### config.mk
export PLATFORM = asap7
export DESIGN_NAME = egg_countdown_flat
export DESIGN_NICKNAME = d
export VERILOG_FILES = /design/src/rtl/timer_pkg.sv /design/src/rtl/egg_countdown_if.sv /design/src/rtl/bcd_digit_dec.sv /design/src/rtl/egg_countdown.sv /design/src/flat_wrapper.sv
export SDC_FILE = /design/constraint.sdc
export NUM_CORES = 1
export LEC_CHECK = 0
export BUFFER_PORTS_ARGS = -buffer_cell BUFx4_ASAP7_75t_R
export CELL_PAD_IN_SITES_DETAIL_PLACEMENT = 2
export CELL_PAD_IN_SITES_GLOBAL_PLACEMENT = 2
export CORE_MARGIN = 3
export CORE_UTILIZATION = 30
export CORNER = WC
export DETAILED_ROUTE_END_ITERATION = 10
export HOLD_SLACK_MARGIN = 12.0
export PLACE_DENSITY = 0.74
export SLEW_MARGIN = 20
export SYNTH_ARGS = -nofsm -noshare
export SYNTH_HDL_FRONTEND = slang
export SYNTH_SLANG_ARGS = --single-unit
### constraint.sdc
# times in ps, capacitances in fF
create_clock -name clk -period 390 [get_ports clk]
set_clock_uncertainty 20 [all_clocks]
set_input_delay 39 -clock clk [delete_from_list [all_inputs] [get_ports clk]]
set_output_delay 39 -clock clk [all_outputs]
set_load 2 [all_outputs]
### src/rtl/timer_pkg.sv
`default_nettype none
// ============================================================================
//  Module      : timer_pkg
//  Description : Shared definitions for the egg countdown timer.
//                - state_t     : FSM state encoding (IDLE, RUN, PAUSE, EXPIRED)
//                - c_max_ones  : wrap value of a ones digit on borrow
//                - c_max_tens  : wrap value of the seconds-tens digit on borrow
//                - c_zero_time : BCD MM:SS value meaning "time is up"
//  Revision    : 1.0 - initial release
// ============================================================================
package timer_pkg;

    typedef enum logic [1:0] {
        ST_IDLE    = 2'd0,
        ST_RUN     = 2'd1,
        ST_PAUSE   = 2'd2,
        ST_EXPIRED = 2'd3
    } state_t;

    localparam logic [3:0]  c_max_ones  = 4'h9;
    localparam logic [3:0]  c_max_tens  = 4'h5;
    localparam logic [15:0] c_zero_time = 16'h0000;

endpackage : timer_pkg
`default_nettype wire

### src/rtl/egg_countdown_if.sv
`default_nettype none
// ============================================================================
//  Module      : egg_countdown_if
//  Description : Control/status bundle of the egg countdown timer.
//                master : drives validTime, load, start, stop, ack, tick;
//                         observes timeLeft, running, alarm
//                slave  : the timer itself (mirror directions)
//  Revision    : 1.0 - initial release
// ============================================================================
interface egg_countdown_if;

    logic [15:0] validTime;   // BCD MM:SS preset
    logic        load;        // pulse: copy preset into the countdown
    logic        start;       // pulse: begin/resume counting
    logic        stop;        // pulse: pause counting
    logic        ack;         // pulse: silence the alarm
    logic        tick;        // 1 Hz enable (unused with TICK_GEN_EN)
    logic [15:0] timeLeft;    // BCD MM:SS remaining
    logic        running;     // high in RUN
    logic        alarm;       // high in EXPIRED

    modport master (
        output validTime, load, start, stop, ack, tick,
        input  timeLeft, running, alarm
    );

    modport slave (
        input  validTime, load, start, stop, ack, tick,
        output timeLeft, running, alarm
    );

endinterface : egg_countdown_if
`default_nettype wire

### src/rtl/bcd_digit_dec.sv
`default_nettype none
// ============================================================================
//  Module      : bcd_digit_dec
//  Description : One BCD digit of a borrow-chained decrementer.
//                digit_i  : current digit value
//                max_i    : value the digit wraps to when it borrows
//                borrow_i : decrement request from the lower digit
//                digit_o  : resulting digit
//                borrow_o : decrement request to the next higher digit
//                Values above max_i are decremented plainly (no clamping).
//  Revision    : 1.0 - initial release
// ============================================================================
module bcd_digit_dec (
    input  logic [3:0] digit_i,
    input  logic [3:0] max_i,
    input  logic       borrow_i,
    output logic [3:0] digit_o,
    output logic       borrow_o
);

    always_comb begin
        digit_o  = digit_i;
        borrow_o = 1'b0;
        if (borrow_i) begin
            if (digit_i == 4'h0) begin
                digit_o  = max_i;
                borrow_o = 1'b1;
            end else begin
                digit_o  = digit_i - 4'h1;
            end
        end
    end

endmodule : bcd_digit_dec
`default_nettype wire

### src/rtl/egg_countdown.sv
`default_nettype none
// ============================================================================
//  Module      : egg_countdown
//  Description : BCD MM:SS kitchen countdown timer with pause and alarm.
//                clk   : system clock, rising edge
//                rst_n : synchronous active-low reset
//                bus   : egg_countdown_if.slave (preset, control pulses,
//                        tick, timeLeft/running/alarm status)
//                Option macro TICK_GEN_EN: derive the 1 Hz tick internally
//                from a CLK_DIV prescaler that only counts in RUN; the tick
//                input is then ignored.
//  Revision    : 1.0 - initial release
// ============================================================================
module egg_countdown
    import timer_pkg::*;
#(
    parameter int unsigned CLK_DIV = 50000000
) (
    input  wire logic       clk,
    input  wire logic       rst_n,
    egg_countdown_if.slave  bus
);

    state_t      state_q, state_d;
    logic [15:0] time_q, time_d;
    logic        running_q, alarm_q;

    logic        w_tick;
    logic [15:0] w_time_dec;
    logic [4:0]  w_borrow;

    // ------------------------------------------------------------------
    // Tick source
    // ------------------------------------------------------------------
`ifdef TICK_GEN_EN
    localparam int              c_cnt_w    = (CLK_DIV > 1) ? $clog2(CLK_DIV) : 1;
    localparam logic [c_cnt_w-1:0] c_cnt_last = c_cnt_w'(CLK_DIV - 1);

    logic [c_cnt_w-1:0] presc_q, presc_d;

    // Held at zero outside RUN so every start/resume waits a full period.
    always_comb begin
        presc_d = presc_q;
        if (state_q != ST_RUN) begin
            presc_d = '0;
        end else if (presc_q == c_cnt_last) begin
            presc_d = '0;
        end else begin
            presc_d = presc_q + c_cnt_w'(1);
        end
    end

    always_ff @(posedge clk) begin
        if (!rst_n) begin
            presc_q <= '0;
        end else begin
            presc_q <= presc_d;
        end
    end

    assign w_tick = (state_q == ST_RUN) && (presc_q == c_cnt_last);

    wire w_unused_tick = bus.tick;
`else
    assign w_tick = bus.tick;

    localparam int unsigned c_unused_clk_div = CLK_DIV;
`endif

    // ------------------------------------------------------------------
    // One-second BCD decrement: sec ones, sec tens, min ones, min tens.
    // The min-tens wrap value is never reached because zero time leaves RUN.
    // ------------------------------------------------------------------
    assign w_borrow[0] = 1'b1;

    for (genvar gi = 0; gi < 4; gi++) begin : g_digit
        bcd_digit_dec u_dec (
            .digit_i  (time_q[gi*4 +: 4]),
            .max_i    ((gi == 1) ? c_max_tens : c_max_ones),
            .borrow_i (w_borrow[gi]),
            .digit_o  (w_time_dec[gi*4 +: 4]),
            .borrow_o (w_borrow[gi+1])
        );
    end

    wire w_unused_borrow = w_borrow[4];

    // ------------------------------------------------------------------
    // FSM next state
    // ------------------------------------------------------------------
    always_comb begin
        state_d = state_q;
        time_d  = time_q;
        case (state_q)
            ST_IDLE, ST_PAUSE: begin
                if (bus.load) begin
                    time_d  = bus.validTime;
                    state_d = ST_IDLE;
                end else if (bus.start && (time_q != c_zero_time)) begin
                    state_d = ST_RUN;
                end
            end
            ST_RUN: begin
                if (bus.stop) begin
                    state_d = ST_PAUSE;
                end else if (w_tick) begin
                    time_d = w_time_dec;
                    if (w_time_dec == c_zero_time) begin
                        state_d = ST_EXPIRED;
                    end
                end
            end
            ST_EXPIRED: begin
                if (bus.load) begin
                    time_d  = bus.validTime;
                    state_d = ST_IDLE;
                end else if (bus.ack) begin
                    state_d = ST_IDLE;
                end
            end
            default: begin
                state_d = ST_IDLE;
            end
        endcase
    end

    // Status outputs are registered from the next state so they line up
    // with state_q.
    always_ff @(posedge clk) begin
        if (!rst_n) begin
            state_q   <= ST_IDLE;
            time_q    <= c_zero_time;
            running_q <= 1'b0;
            alarm_q   <= 1'b0;
        end else begin
            state_q   <= state_d;
            time_q    <= time_d;
            running_q <= (state_d == ST_RUN);
            alarm_q   <= (state_d == ST_EXPIRED);
        end
    end

    assign bus.timeLeft = time_q;
    assign bus.running  = running_q;
    assign bus.alarm    = alarm_q;

endmodule : egg_countdown
`default_nettype wire

### src/flat_wrapper.sv
// flat-port wrapper written by rule: the top's interface ports become plain ports
module egg_countdown_flat import timer_pkg::*;
#(
    parameter int unsigned CLK_DIV = 50000000
)
  (clk, rst_n, bus_validTime, bus_load, bus_start, bus_stop, bus_ack, bus_tick, bus_timeLeft, bus_running, bus_alarm);
  egg_countdown_if bus_i ();
  input  wire logic clk;
  input  wire logic rst_n;
  input wire logic [$bits(bus_i.validTime)-1:0] bus_validTime;
  input wire logic [$bits(bus_i.load)-1:0] bus_load;
  input wire logic [$bits(bus_i.start)-1:0] bus_start;
  input wire logic [$bits(bus_i.stop)-1:0] bus_stop;
  input wire logic [$bits(bus_i.ack)-1:0] bus_ack;
  input wire logic [$bits(bus_i.tick)-1:0] bus_tick;
  output wire logic [$bits(bus_i.timeLeft)-1:0] bus_timeLeft;
  output wire logic [$bits(bus_i.running)-1:0] bus_running;
  output wire logic [$bits(bus_i.alarm)-1:0] bus_alarm;
  assign bus_i.validTime = bus_validTime;
  assign bus_i.load = bus_load;
  assign bus_i.start = bus_start;
  assign bus_i.stop = bus_stop;
  assign bus_i.ack = bus_ack;
  assign bus_i.tick = bus_tick;
  assign bus_timeLeft = bus_i.timeLeft;
  assign bus_running = bus_i.running;
  assign bus_alarm = bus_i.alarm;
  egg_countdown #(.CLK_DIV(CLK_DIV)) u_core (.clk(clk), .rst_n(rst_n), .bus(bus_i));
endmodule
==> impl_metrics.env, run 1 <==
export IMPL_preCtsSetupSlack_ps=-15.4
export IMPL_crit_buf_inv=2
export IMPL_viasPerCell=6.10
export IMPL_worstReg2RegStart="u_core.state_q[0]$_SDFF_PN0_"
export IMPL_worstMarginPinSlew_ps=84.6
export IMPL_rr_endpoint="u_core.bus.timeLeft[12]$_SDFFE_PN0P_"
export IMPL_m2_length_um=261
export IMPL_grt_use_total=0.0399
export IMPL_final_cell_mix="BUFx4 (40), BUFx2 (38), INVx1 (26), DFFHQNx1 (20), AO21x1 (16)"
export IMPL_critPathLaunch="u_core.state_q[0]$_SDFF_PN0_"
export IMPL_num_vias=1947
export IMPL_violations="negative setup slack"
export IMPL_clock_power_share=0.171
export IMPL_ir_drop_mv=1.10
export IMPL_m4_wirelength_um=65
export IMPL_reg2regPathDepth=6
export IMPL_first_global_vias=2036
export IMPL_synth_seq_cells=20
export IMPL_slew_headroom=0.736
export IMPL_hold_viol=0
export IMPL_drt_iter0_markers=63
export IMPL_synth_fp_nets=206
export IMPL_io_pins=41
export IMPL_status="complete, but fails checks"
export IMPL_yosysUniqueCellTypes=33
export IMPL_wl_m3_um=340
export IMPL_wl_per_cell_um=2.20
export IMPL_first_pass_iters=4
export IMPL_antenna_left=0
export IMPL_place_hpwl_um=586
export IMPL_cts_buffers_inserted=3
export IMPL_critPathMaxStageDelay_ps=100
export IMPL_drc=0
export IMPL_totalWireLength_um=701
export IMPL_sequentialPowerShare=0.364
export IMPL_cts_max_level=1
export IMPL_p_int_uw=101
export IMPL_finalCriticalPeriod_ps=407
export IMPL_io_buffers=40
export IMPL_cts_root_buf="BUFx2"
export IMPL_clockBufferDepth=2
export IMPL_chipWidth_um=14.4
export IMPL_coreArea_um2=67.8
export IMPL_critical_path_depth=6
export IMPL_cp_end_kind="flop"
export IMPL_setup_viol=9
export IMPL_finalMaxSlewViolations=0
export IMPL_path_delay_family="compound AO/OA/AOI/OAI gates"
export IMPL_critPathLaunchType="flop"
export IMPL_cts_tree="done"
export IMPL_fin_ws_ps=-16.5
export IMPL_clkSlewWorstSetupHoldPaths_ps=58
export IMPL_critPathRequiredTime_ps=423
export IMPL_drive_gt1_frac=0.537
export IMPL_avgSynthCellArea_um2=0.116
export IMPL_p_leak_uw=0.400
export IMPL_finalWeightedCongestion=0.518
export IMPL_crit_end="u_core.bus.timeLeft[12]$_SDFFE_PN0P_"
export IMPL_syn_inst=183
export IMPL_sw_frac_of_total=0.333
export IMPL_antenna_cells=0
export IMPL_drv_cap=0
export IMPL_r2r_slack_ps=-17
export IMPL_final_common_cell="BUFx4"
export IMPL_layout_worst_path_cycle_share=1.04
export IMPL_comb_power_share=0.466
export IMPL_fin_total_pwr_uw=152
export IMPL_die_height_um=14.4
export IMPL_rsz0062_at_grt="true"
export IMPL_crit_slowest_cell="DFFHQNx1"
export IMPL_criticalPathCategory="flop to flop"
export IMPL_fmax_ghz=2.46
export IMPL_clkLatencyLatePin_ps=71
export IMPL_worstPathCellList="BUFx3, OR4x2, BUFx6f, AOI22x1, AO21x1, OA211x2"
export IMPL_area_delta_synth_final_pct=41.6
export IMPL_grt_overflow=0
export IMPL_syn_area_um2=21.2
export IMPL_grt_pass1_wl_um=1070
export IMPL_start_util=0.312
export IMPL_min_path_type="primary input to flop"
export IMPL_dieArea_um2=207
export IMPL_rows=30
export IMPL_yosys_warnings=1
export IMPL_nNetsFinal=283
export IMPL_powerDensity_mw_per_mm2=5060
export IMPL_ys_seq_area_frac=0.275
export IMPL_power_switching_uw=50.6
export IMPL_grt_max_degree=19
export IMPL_cp_arrival_ps=439
export IMPL_clock_sinks=20
export IMPL_crit_path_max_fanout=4
[metal layers]
| metal | track usage | vias to the layer above | share of wire |
|---|---|---|---|
| M6 | 0 | 0 | 0 |
| M1 | - | 792 | - |
| M7 | 0 | - | 0 |
| M3 | 0.0819 | 73 | 0.49 |
| M2 | 0.0770 | 1057 | 0.37 |
| M5 | 0.0149 | 0 | 0.049 |
| M4 | 0.0193 | 25 | 0.093 |
[through the flow]
step	utilization	setup TNS [ps]	cell area (um^2)	std cells	hold slack, ps
detailed placement	0.421	-114	28.5	302	89.1
global placement	0.421	-33.3	28.5	302	90.2
floorplan	-	-171	21.4	183	35.6
CTS	0.434	-81.7	29.4	312	13.0
global route	0.443	-274	30.0	319	13.2
finish	0.443	-70.0	30.0	319	16.9
[cells by family (layout without fill, tap and decap cells)]
kind of cell / count (synthesis) / after routing / synth area share
flip-flops: 20 / 20 / 0.275
AO/OA/AOI/OAI: 58 / 58 / 0.298
AND/OR/NAND/NOR: 60 / 60 / 0.290
buffers and inverters: 43 / 119 / 0.121
XOR/XNOR: 2 / 2 / 0.0151
[flip-flops by register name (all words and copies together), names as in the netlist]
signal and cells:
u_core.bus.timeLeft 16, u_core.bus.running 1, u_core.bus.alarm 1, u_core.state_q 2
[synth_stat cells, drive strengths merged]
cell type / count / area (um^2)
AOI21: 5 / 0.583
AND3: 11 / 1.20
AND4: 7 / 0.744
OAI22: 2 / 0.292
AO21: 16 / 1.40
OR3: 5 / 0.437
OR4: 2 / 0.204
OA21: 11 / 1.12
AOI211: 1 / 0.175
DFFHQN: 20 / 5.83
AND2: 14 / 1.28
OA211: 9 / 1.05
INV: 27 / 1.20
XNOR2: 2 / 0.321
OR5: 2 / 0.233
NAND3: 1 / 0.160
BUF: 16 / 1.37
AO22: 2 / 0.262
AND5: 3 / 0.525
NOR2: 4 / 0.350
OR2: 1 / 0.0875
OAI21: 5 / 0.583
NAND2: 10 / 0.933
AO32: 6 / 0.700
AOI22: 1 / 0.146
[tightest hold or removal path: cells and delay by family]
kind	cells	cell delay, ps
buf+inv	1	39
compound gates	1	35
simple gates	1	25
[worst min-delay path by stage]
stage                                                     end        startpoint  slack (ps)  depth (start not counted)
after detailed placement  u_core.bus.timeLeft[2]$_SDFFE_PN0P_             rst_n          89                          2
after CTS                 u_core.bus.timeLeft[5]$_SDFFE_PN0P_  bus_validTime[5]          13                          3
final                     u_core.bus.timeLeft[7]$_SDFFE_PN0P_          bus_load          17                          3
after global routing      u_core.bus.timeLeft[7]$_SDFFE_PN0P_          bus_load          13                          3
after floorplan                  u_core.state_q[0]$_SDFF_PN0_             rst_n          36                          2
after global placement    u_core.bus.timeLeft[2]$_SDFFE_PN0P_             rst_n          90                          2
[cell type report]
cell class,count,area [um^2]
timing repair buffer,88,8.00
clock buffer,4,0.335
sequential,20,5.83
multi-input combinational,120,12.9
tap,60,1.75
fill,472,37.8
inverter,27,1.20
[timing repair]
item,in CTS,in global routing
setup buffers,2,6
endpoints found under the hold margin,9,1
cloned,0,0
gates resized for setup,5,2
hold buffers,4,1
pin swaps,6,3
endpoints found under the setup margin,18,19
[power groups by stage]
stage	registers [uW]	clock network (uW)	logic (uW)
finish	55.3	25.9	70.7
global route	55.5	27.8	74.4
CTS	55.3	26.2	70.2
detailed placement	57.3	0	68.4
global placement	57.2	0	67.0
floorplan	59.2	0	45.2
Note: power is estimated with default switching activity, not from simulation.
==> inputs of run 2 (changes only) <==
--- a/config.mk
+++ b/config.mk
@@ -12,8 +12,10 @@
 export CORE_UTILIZATION = 30
 export CORNER = WC
 export DETAILED_ROUTE_END_ITERATION = 10
+export GPL_TIMING_DRIVEN = 0
 export HOLD_SLACK_MARGIN = 12.0
 export PLACE_DENSITY = 0.74
+export RECOVER_POWER = 100
 export SLEW_MARGIN = 20
 export SYNTH_ARGS = -nofsm -noshare
 export SYNTH_HDL_FRONTEND = slang
==> impl_metrics.env, run 2 (synthesis gave the netlist of run 1 again) <==
export IMPL_cts_buffers_inserted=3
export IMPL_dieArea_um2=207
export IMPL_start_util=0.312
export IMPL_wl_m3_um=324
export IMPL_reg2regPathDepth=6
export IMPL_grt_pass1_wl_um=1100
export IMPL_rr_endpoint="u_core.bus.timeLeft[13]$_SDFFE_PN0P_"
export IMPL_m2_length_um=304
export IMPL_dr_max_layer_used="M5"
export IMPL_viasPerCell=6.26
export IMPL_worstMarginPinSlew_ps=75.3
export IMPL_min_path_type="primary input to flop"
export IMPL_clock_sinks=20
export IMPL_worstReg2RegStart="u_core.state_q[0]$_SDFF_PN0_"
export IMPL_p_leak_uw=0.411
export IMPL_clkLatencyLatePin_ps=74
export IMPL_hold_path_depth=4
export IMPL_first_pass_iters=6
export IMPL_layout_worst_path_cycle_share=1.06
export IMPL_fin_total_pwr_uw=156
export IMPL_clockBufferDepth=2
export IMPL_r2r_slack_ps=-25
export IMPL_hold_viol=0
export IMPL_rsz0062_at_grt="true"
export IMPL_status="complete, but fails checks"
export IMPL_min_to="u_core.bus.timeLeft[6]$_SDFFE_PN0P_"
export IMPL_chipWidth_um=14.4
export IMPL_first_global_vias=2010
export IMPL_antenna_left=0
export IMPL_cts_tree="done"
export IMPL_place_inst=283
export IMPL_drt_iter0_markers=52
export IMPL_setup_viol=18
export IMPL_grt_max_degree=13
export IMPL_io_buffers=40
export IMPL_drv_cap=0
export IMPL_fmax_ghz=2.41
export IMPL_grt_overflow=0
export IMPL_fin_cells=314
export IMPL_drive_gt1_frac=0.543
export IMPL_cp_arrival_ps=452
export IMPL_critPathRequiredTime_ps=426
export IMPL_place_hpwl_um=532
export IMPL_finalCriticalPeriod_ps=415
export IMPL_finalCoreUtilization=0.448
export IMPL_finalMaxSlewViolations=0
export IMPL_cp_end_kind="flop"
export IMPL_final_common_cell="BUFx4"
export IMPL_violations="negative setup slack"
export IMPL_criticalPathCategory="flop to flop"
export IMPL_die_height_um=14.4
export IMPL_final_cell_mix="BUFx4 (40), BUFx2 (26), INVx1 (25), DFFHQNx1 (20), AO21x1 (15)"
export IMPL_finalWeightedCongestion=0.521
export IMPL_cts_max_level=1
export IMPL_tns_ps=-274
export IMPL_largest_reg_flops=16
export IMPL_grt_use_total=0.0418
export IMPL_drc=0
export IMPL_wl_per_cell_um=2.32
export IMPL_m4_wirelength_um=68
export IMPL_hold_start="bus_validTime[6]"
export IMPL_num_vias=1965
export IMPL_slew_headroom=0.765
export IMPL_ir_drop_mv=1.21
export IMPL_critPathLaunchType="flop"
export IMPL_fin_ws_ps=-25.2
export IMPL_io_pins=41
export IMPL_area_delta_synth_final_pct=43.3
export IMPL_rows=30
export IMPL_crit_path_max_fanout=5
export IMPL_cts_root_buf="BUFx2"
export IMPL_antenna_cells=0
export IMPL_clkSlewWorstSetupHoldPaths_ps=64
export IMPL_nNetsFinal=278
export IMPL_powerDensity_mw_per_mm2=5150
export IMPL_coreArea_um2=67.8
export IMPL_totalWireLength_um=730
## run 2: cell count changes in the layout (fill, tap and decap cells not counted), moves of 2 or more
cell / before / now
AO22x1: 2 / 0
AO22x2: 0 / 2
BUFx2: 38 / 26
BUFx6f: 4 / 9
## run 2: final cells by class
type	instances	area [um^2]
multi-input cells	120	13.0
plain buffers	9	1.08
inverters	27	1.21
clock buffers	3	0.219
repair buffers	74	7.16
flip-flops and latches	20	5.83
clock inverters	1	0.0729
fillers	478	37.4
well taps	60	1.75
## run 2: through the flow
step / hold slack, ps / area (um^2) / worst slack (ps)
6_report: 13.5 / 30.4 / -25.2
5_1_grt: 13.3 / 30.4 / -34.7
4_1_cts: 13.4 / 29.9 / -19.1
3_5_place_dp: 95.8 / 27.3 / -66.5
3_3_place_gp: 91.7 / 27.3 / -67.9
2_1_floorplan: 35.6 / 21.4 / -29.9
## run 2: worst max path at each step
stage | from | to | slack [ps] | depth (start not counted)
finish | u_core.state_q[0]$_SDFF_PN0_ | u_core.bus.timeLeft[13]$_SDFFE_PN0P_ | -25 | 6
floorplan | u_core.bus.timeLeft[5]$_SDFFE_PN0P_ | u_core.bus.timeLeft[15]$_SDFFE_PN0P_ | -30 | 6
CTS | u_core.state_q[0]$_SDFF_PN0_ | u_core.bus.timeLeft[12]$_SDFFE_PN0P_ | -19 | 6
detailed placement | u_core.state_q[0]$_SDFF_PN0_ | u_core.bus.timeLeft[14]$_SDFFE_PN0P_ | -67 | 8
global placement | u_core.state_q[0]$_SDFF_PN0_ | u_core.bus.timeLeft[14]$_SDFFE_PN0P_ | -68 | 8
global route | u_core.state_q[0]$_SDFF_PN0_ | u_core.bus.timeLeft[13]$_SDFFE_PN0P_ | -35 | 6
## run 2: where the power goes
| group | switching, uW | leakage [uW] | total, uW | internal [uW] |
|---|---|---|---|---|
| logic | 33.1 | 0.353 | 76.0 | 42.5 |
| clock network | 17.2 | 0.00389 | 24.4 | 7.17 |
| registers | 2.96 | 0.0547 | 55.9 | 52.8 |
| total | 53.3 | 0.411 | 156 | 103 |
## run 2: what timing repair did
item	CTS	global route
setup endpoints to repair	19	19
pin swaps	20	8
hold endpoints to repair	3	0
resized for setup	14	10
setup buffers	25	5
hold buffers	4	0
## run 2: layer usage
metal,vias up,track usage
M7,-,0
M6,0,0
M5,0,0.0116
M4,28,0.0216
M3,82,0.0789
M2,1073,0.0908
M1,782,-
## run 2: worst max-delay path, cell delays in order (launching register included)
cell,delay [ps]
DFFHQNx1,106
BUFx3,40
OR4x2,85
NAND2x2,40
AND2x2,42
AO32x1,36
BUFx2,27
==> inputs of run 3 (changes only) <==
--- a/config.mk
+++ b/config.mk
@@ -14,7 +14,7 @@
 export DETAILED_ROUTE_END_ITERATION = 10
 export GPL_TIMING_DRIVEN = 0
 export HOLD_SLACK_MARGIN = 12.0
-export PLACE_DENSITY = 0.74
+export PLACE_DENSITY_LB_ADDON = 0.1
 export RECOVER_POWER = 100
 export SLEW_MARGIN = 20
 export SYNTH_ARGS = -nofsm -noshare
==> constraint.sdc (replaced) <==
# times in ps, capacitances in fF
create_clock -name clk -period 390 [get_ports clk]
set_clock_uncertainty 20 [all_clocks]
set_input_delay 39 -clock clk [delete_from_list [all_inputs] [get_ports clk]]
set_output_delay 39 -clock clk [all_outputs]
set_load 5 [all_outputs]
==> impl_metrics.env, run 3 (synthesis gave the netlist of run 1 again) <==
export IMPL_hold_viol=0
export IMPL_viasPerCell=6.17
export IMPL_criticalPathCategory="flop to flop"
export IMPL_grt_max_degree=13
export IMPL_crit_path_max_fanout=8
export IMPL_setup_viol=14
export IMPL_io_pins=41
export IMPL_r2r_slack_ps=-21
export IMPL_rsz0062_at_grt="true"
export IMPL_start_util=0.312
export IMPL_critPathLaunch="u_core.state_q[0]$_SDFF_PN0_"
export IMPL_clock_power_share=0.147
export IMPL_worstMarginPinSlew_ps=71.5
export IMPL_wl_m3_um=353
export IMPL_grt_overflow=0
export IMPL_sequentialPowerShare=0.345
export IMPL_antenna_cells=0
export IMPL_grt_use_total=0.0423
export IMPL_crit_end="u_core.bus.timeLeft[10]$_SDFFE_PN0P_"
export IMPL_cts_max_level=1
export IMPL_grt_pass1_wl_um=1120
export IMPL_rr_endpoint="u_core.bus.timeLeft[10]$_SDFFE_PN0P_"
export IMPL_p_int_uw=103
export IMPL_die_height_um=14.4
export IMPL_layout_worst_path_cycle_share=1.06
export IMPL_antenna_left=0
export IMPL_cp_arrival_ps=445
export IMPL_m4_wirelength_um=56
export IMPL_sw_frac_of_total=0.356
export IMPL_slew_headroom=0.777
export IMPL_m2_length_um=288
export IMPL_rows=30
export IMPL_totalWireLength_um=730
export IMPL_first_pass_iters=4
export IMPL_cts_tree="done"
export IMPL_clkLatencyLatePin_ps=74
export IMPL_critPathRequiredTime_ps=423
export IMPL_num_vias=1975
export IMPL_cts_root_buf="BUFx2"
export IMPL_dieArea_um2=207
export IMPL_power_switching_uw=57.5
export IMPL_finalCoreUtilization=0.461
export IMPL_min_path_type="primary input to flop"
export IMPL_fin_total_pwr_uw=161
export IMPL_cts_buffers_inserted=3
export IMPL_preCtsSetupSlack_ps=-62.2
export IMPL_whs_ps=21.4
export IMPL_hold_path_depth=4
export IMPL_final_cell_mix="BUFx4 (40), BUFx2 (29), INVx1 (24), DFFHQNx1 (20), AO21x1 (15)"
export IMPL_wl_per_cell_um=2.28
export IMPL_critPathLaunchType="flop"
export IMPL_first_global_vias=2098
export IMPL_area_delta_synth_final_pct=47.6
export IMPL_reg2regPathDepth=6
export IMPL_finalMaxSlewViolations=0
export IMPL_p_leak_uw=0.429
export IMPL_clkSlewWorstSetupHoldPaths_ps=63
export IMPL_finalWeightedCongestion=0.524
export IMPL_worstReg2RegStart="u_core.state_q[0]$_SDFF_PN0_"
export IMPL_clockBufferDepth=2
export IMPL_drt_iter0_markers=56
export IMPL_chipWidth_um=14.4
export IMPL_fmax_ghz=2.43
export IMPL_coreArea_um2=67.8
export IMPL_drive_gt1_frac=0.562
export IMPL_place_hpwl_um=559
export IMPL_fin_area_um2=31.3
export IMPL_finalCriticalPeriod_ps=411
export IMPL_comb_power_share=0.508
export IMPL_io_buffers=40
export IMPL_fin_ws_ps=-21.5
export IMPL_ir_drop_mv=1.13
export IMPL_drv_cap=0
export IMPL_nNetsFinal=284
export IMPL_cp_end_kind="flop"
export IMPL_powerDensity_mw_per_mm2=5160
export IMPL_final_common_cell="BUFx4"
export IMPL_status="complete, but fails checks"
export IMPL_place_area_um2=27.3
export IMPL_largest_reg_flops=16
export IMPL_drc=0
export IMPL_violations="negative setup slack"
export IMPL_clock_sinks=20
[run 3: cell type report]
cell class | count | area, um^2
inverters | 27 | 1.22
fillers | 474 | 36.5
flip-flops and latches | 20 | 5.83
clock inverters | 1 | 0.0729
well taps | 60 | 1.75
plain buffers | 10 | 1.37
clock buffers | 3 | 0.219
repair buffers | 79 | 7.49
multi-input cells | 120 | 13.3
[run 3: worst min path at each step]
stage                                start                                  end  slack [ps]
after detailed placement             rst_n         u_core.state_q[0]$_SDFF_PN0_          95
after global placement               rst_n         u_core.state_q[0]$_SDFF_PN0_          94
after CTS                 bus_validTime[6]  u_core.bus.timeLeft[6]$_SDFFE_PN0P_          13
after floorplan                      rst_n         u_core.state_q[0]$_SDFF_PN0_          36
final                     bus_validTime[9]  u_core.bus.timeLeft[9]$_SDFFE_PN0P_          21
after global routing      bus_validTime[9]  u_core.bus.timeLeft[9]$_SDFFE_PN0P_          19
[run 3: power by group through the flow]
stage / logic, uW / clock network [uW] / registers [uW]
4_1_cts: 79.1 / 24.4 / 55.6
3_3_place_gp: 66.4 / 0 / 60.0
3_5_place_dp: 67.1 / 0 / 60.1
6_report: 82.0 / 23.7 / 55.7
5_1_grt: 86.0 / 25.8 / 56.0
2_1_floorplan: 49.6 / 0 / 59.2
[run 3: metal layers]
metal	part of all wire	track usage
M5	0.042	0.0149
M3	0.48	0.0883
M6	0	0
M2	0.39	0.0828
M7	0	0
M4	0.077	0.0180
[run 3: repair_timing]
action	CTS	global route
resized for setup	15	14
hold endpoints to repair	2	2
setup buffers	29	5
setup endpoints to repair	19	19
hold buffers	3	2
pin swaps	19	13
[run 3: worst max-delay path: stages, from the launching register on]
cell      delay [ps]
DFFHQNx1          96
BUFx3             37
OR4x2             85
NAND2x2           45
BUFx6f            42
OA21x2            34
OA21x2            30
[run 3: metrics by stage]
step	setup TNS [ps]	std cells
floorplan	-174	183
finish	-159	320
global placement	-752	283
detailed placement	-772	283
CTS	-170	313
global route	-311	320
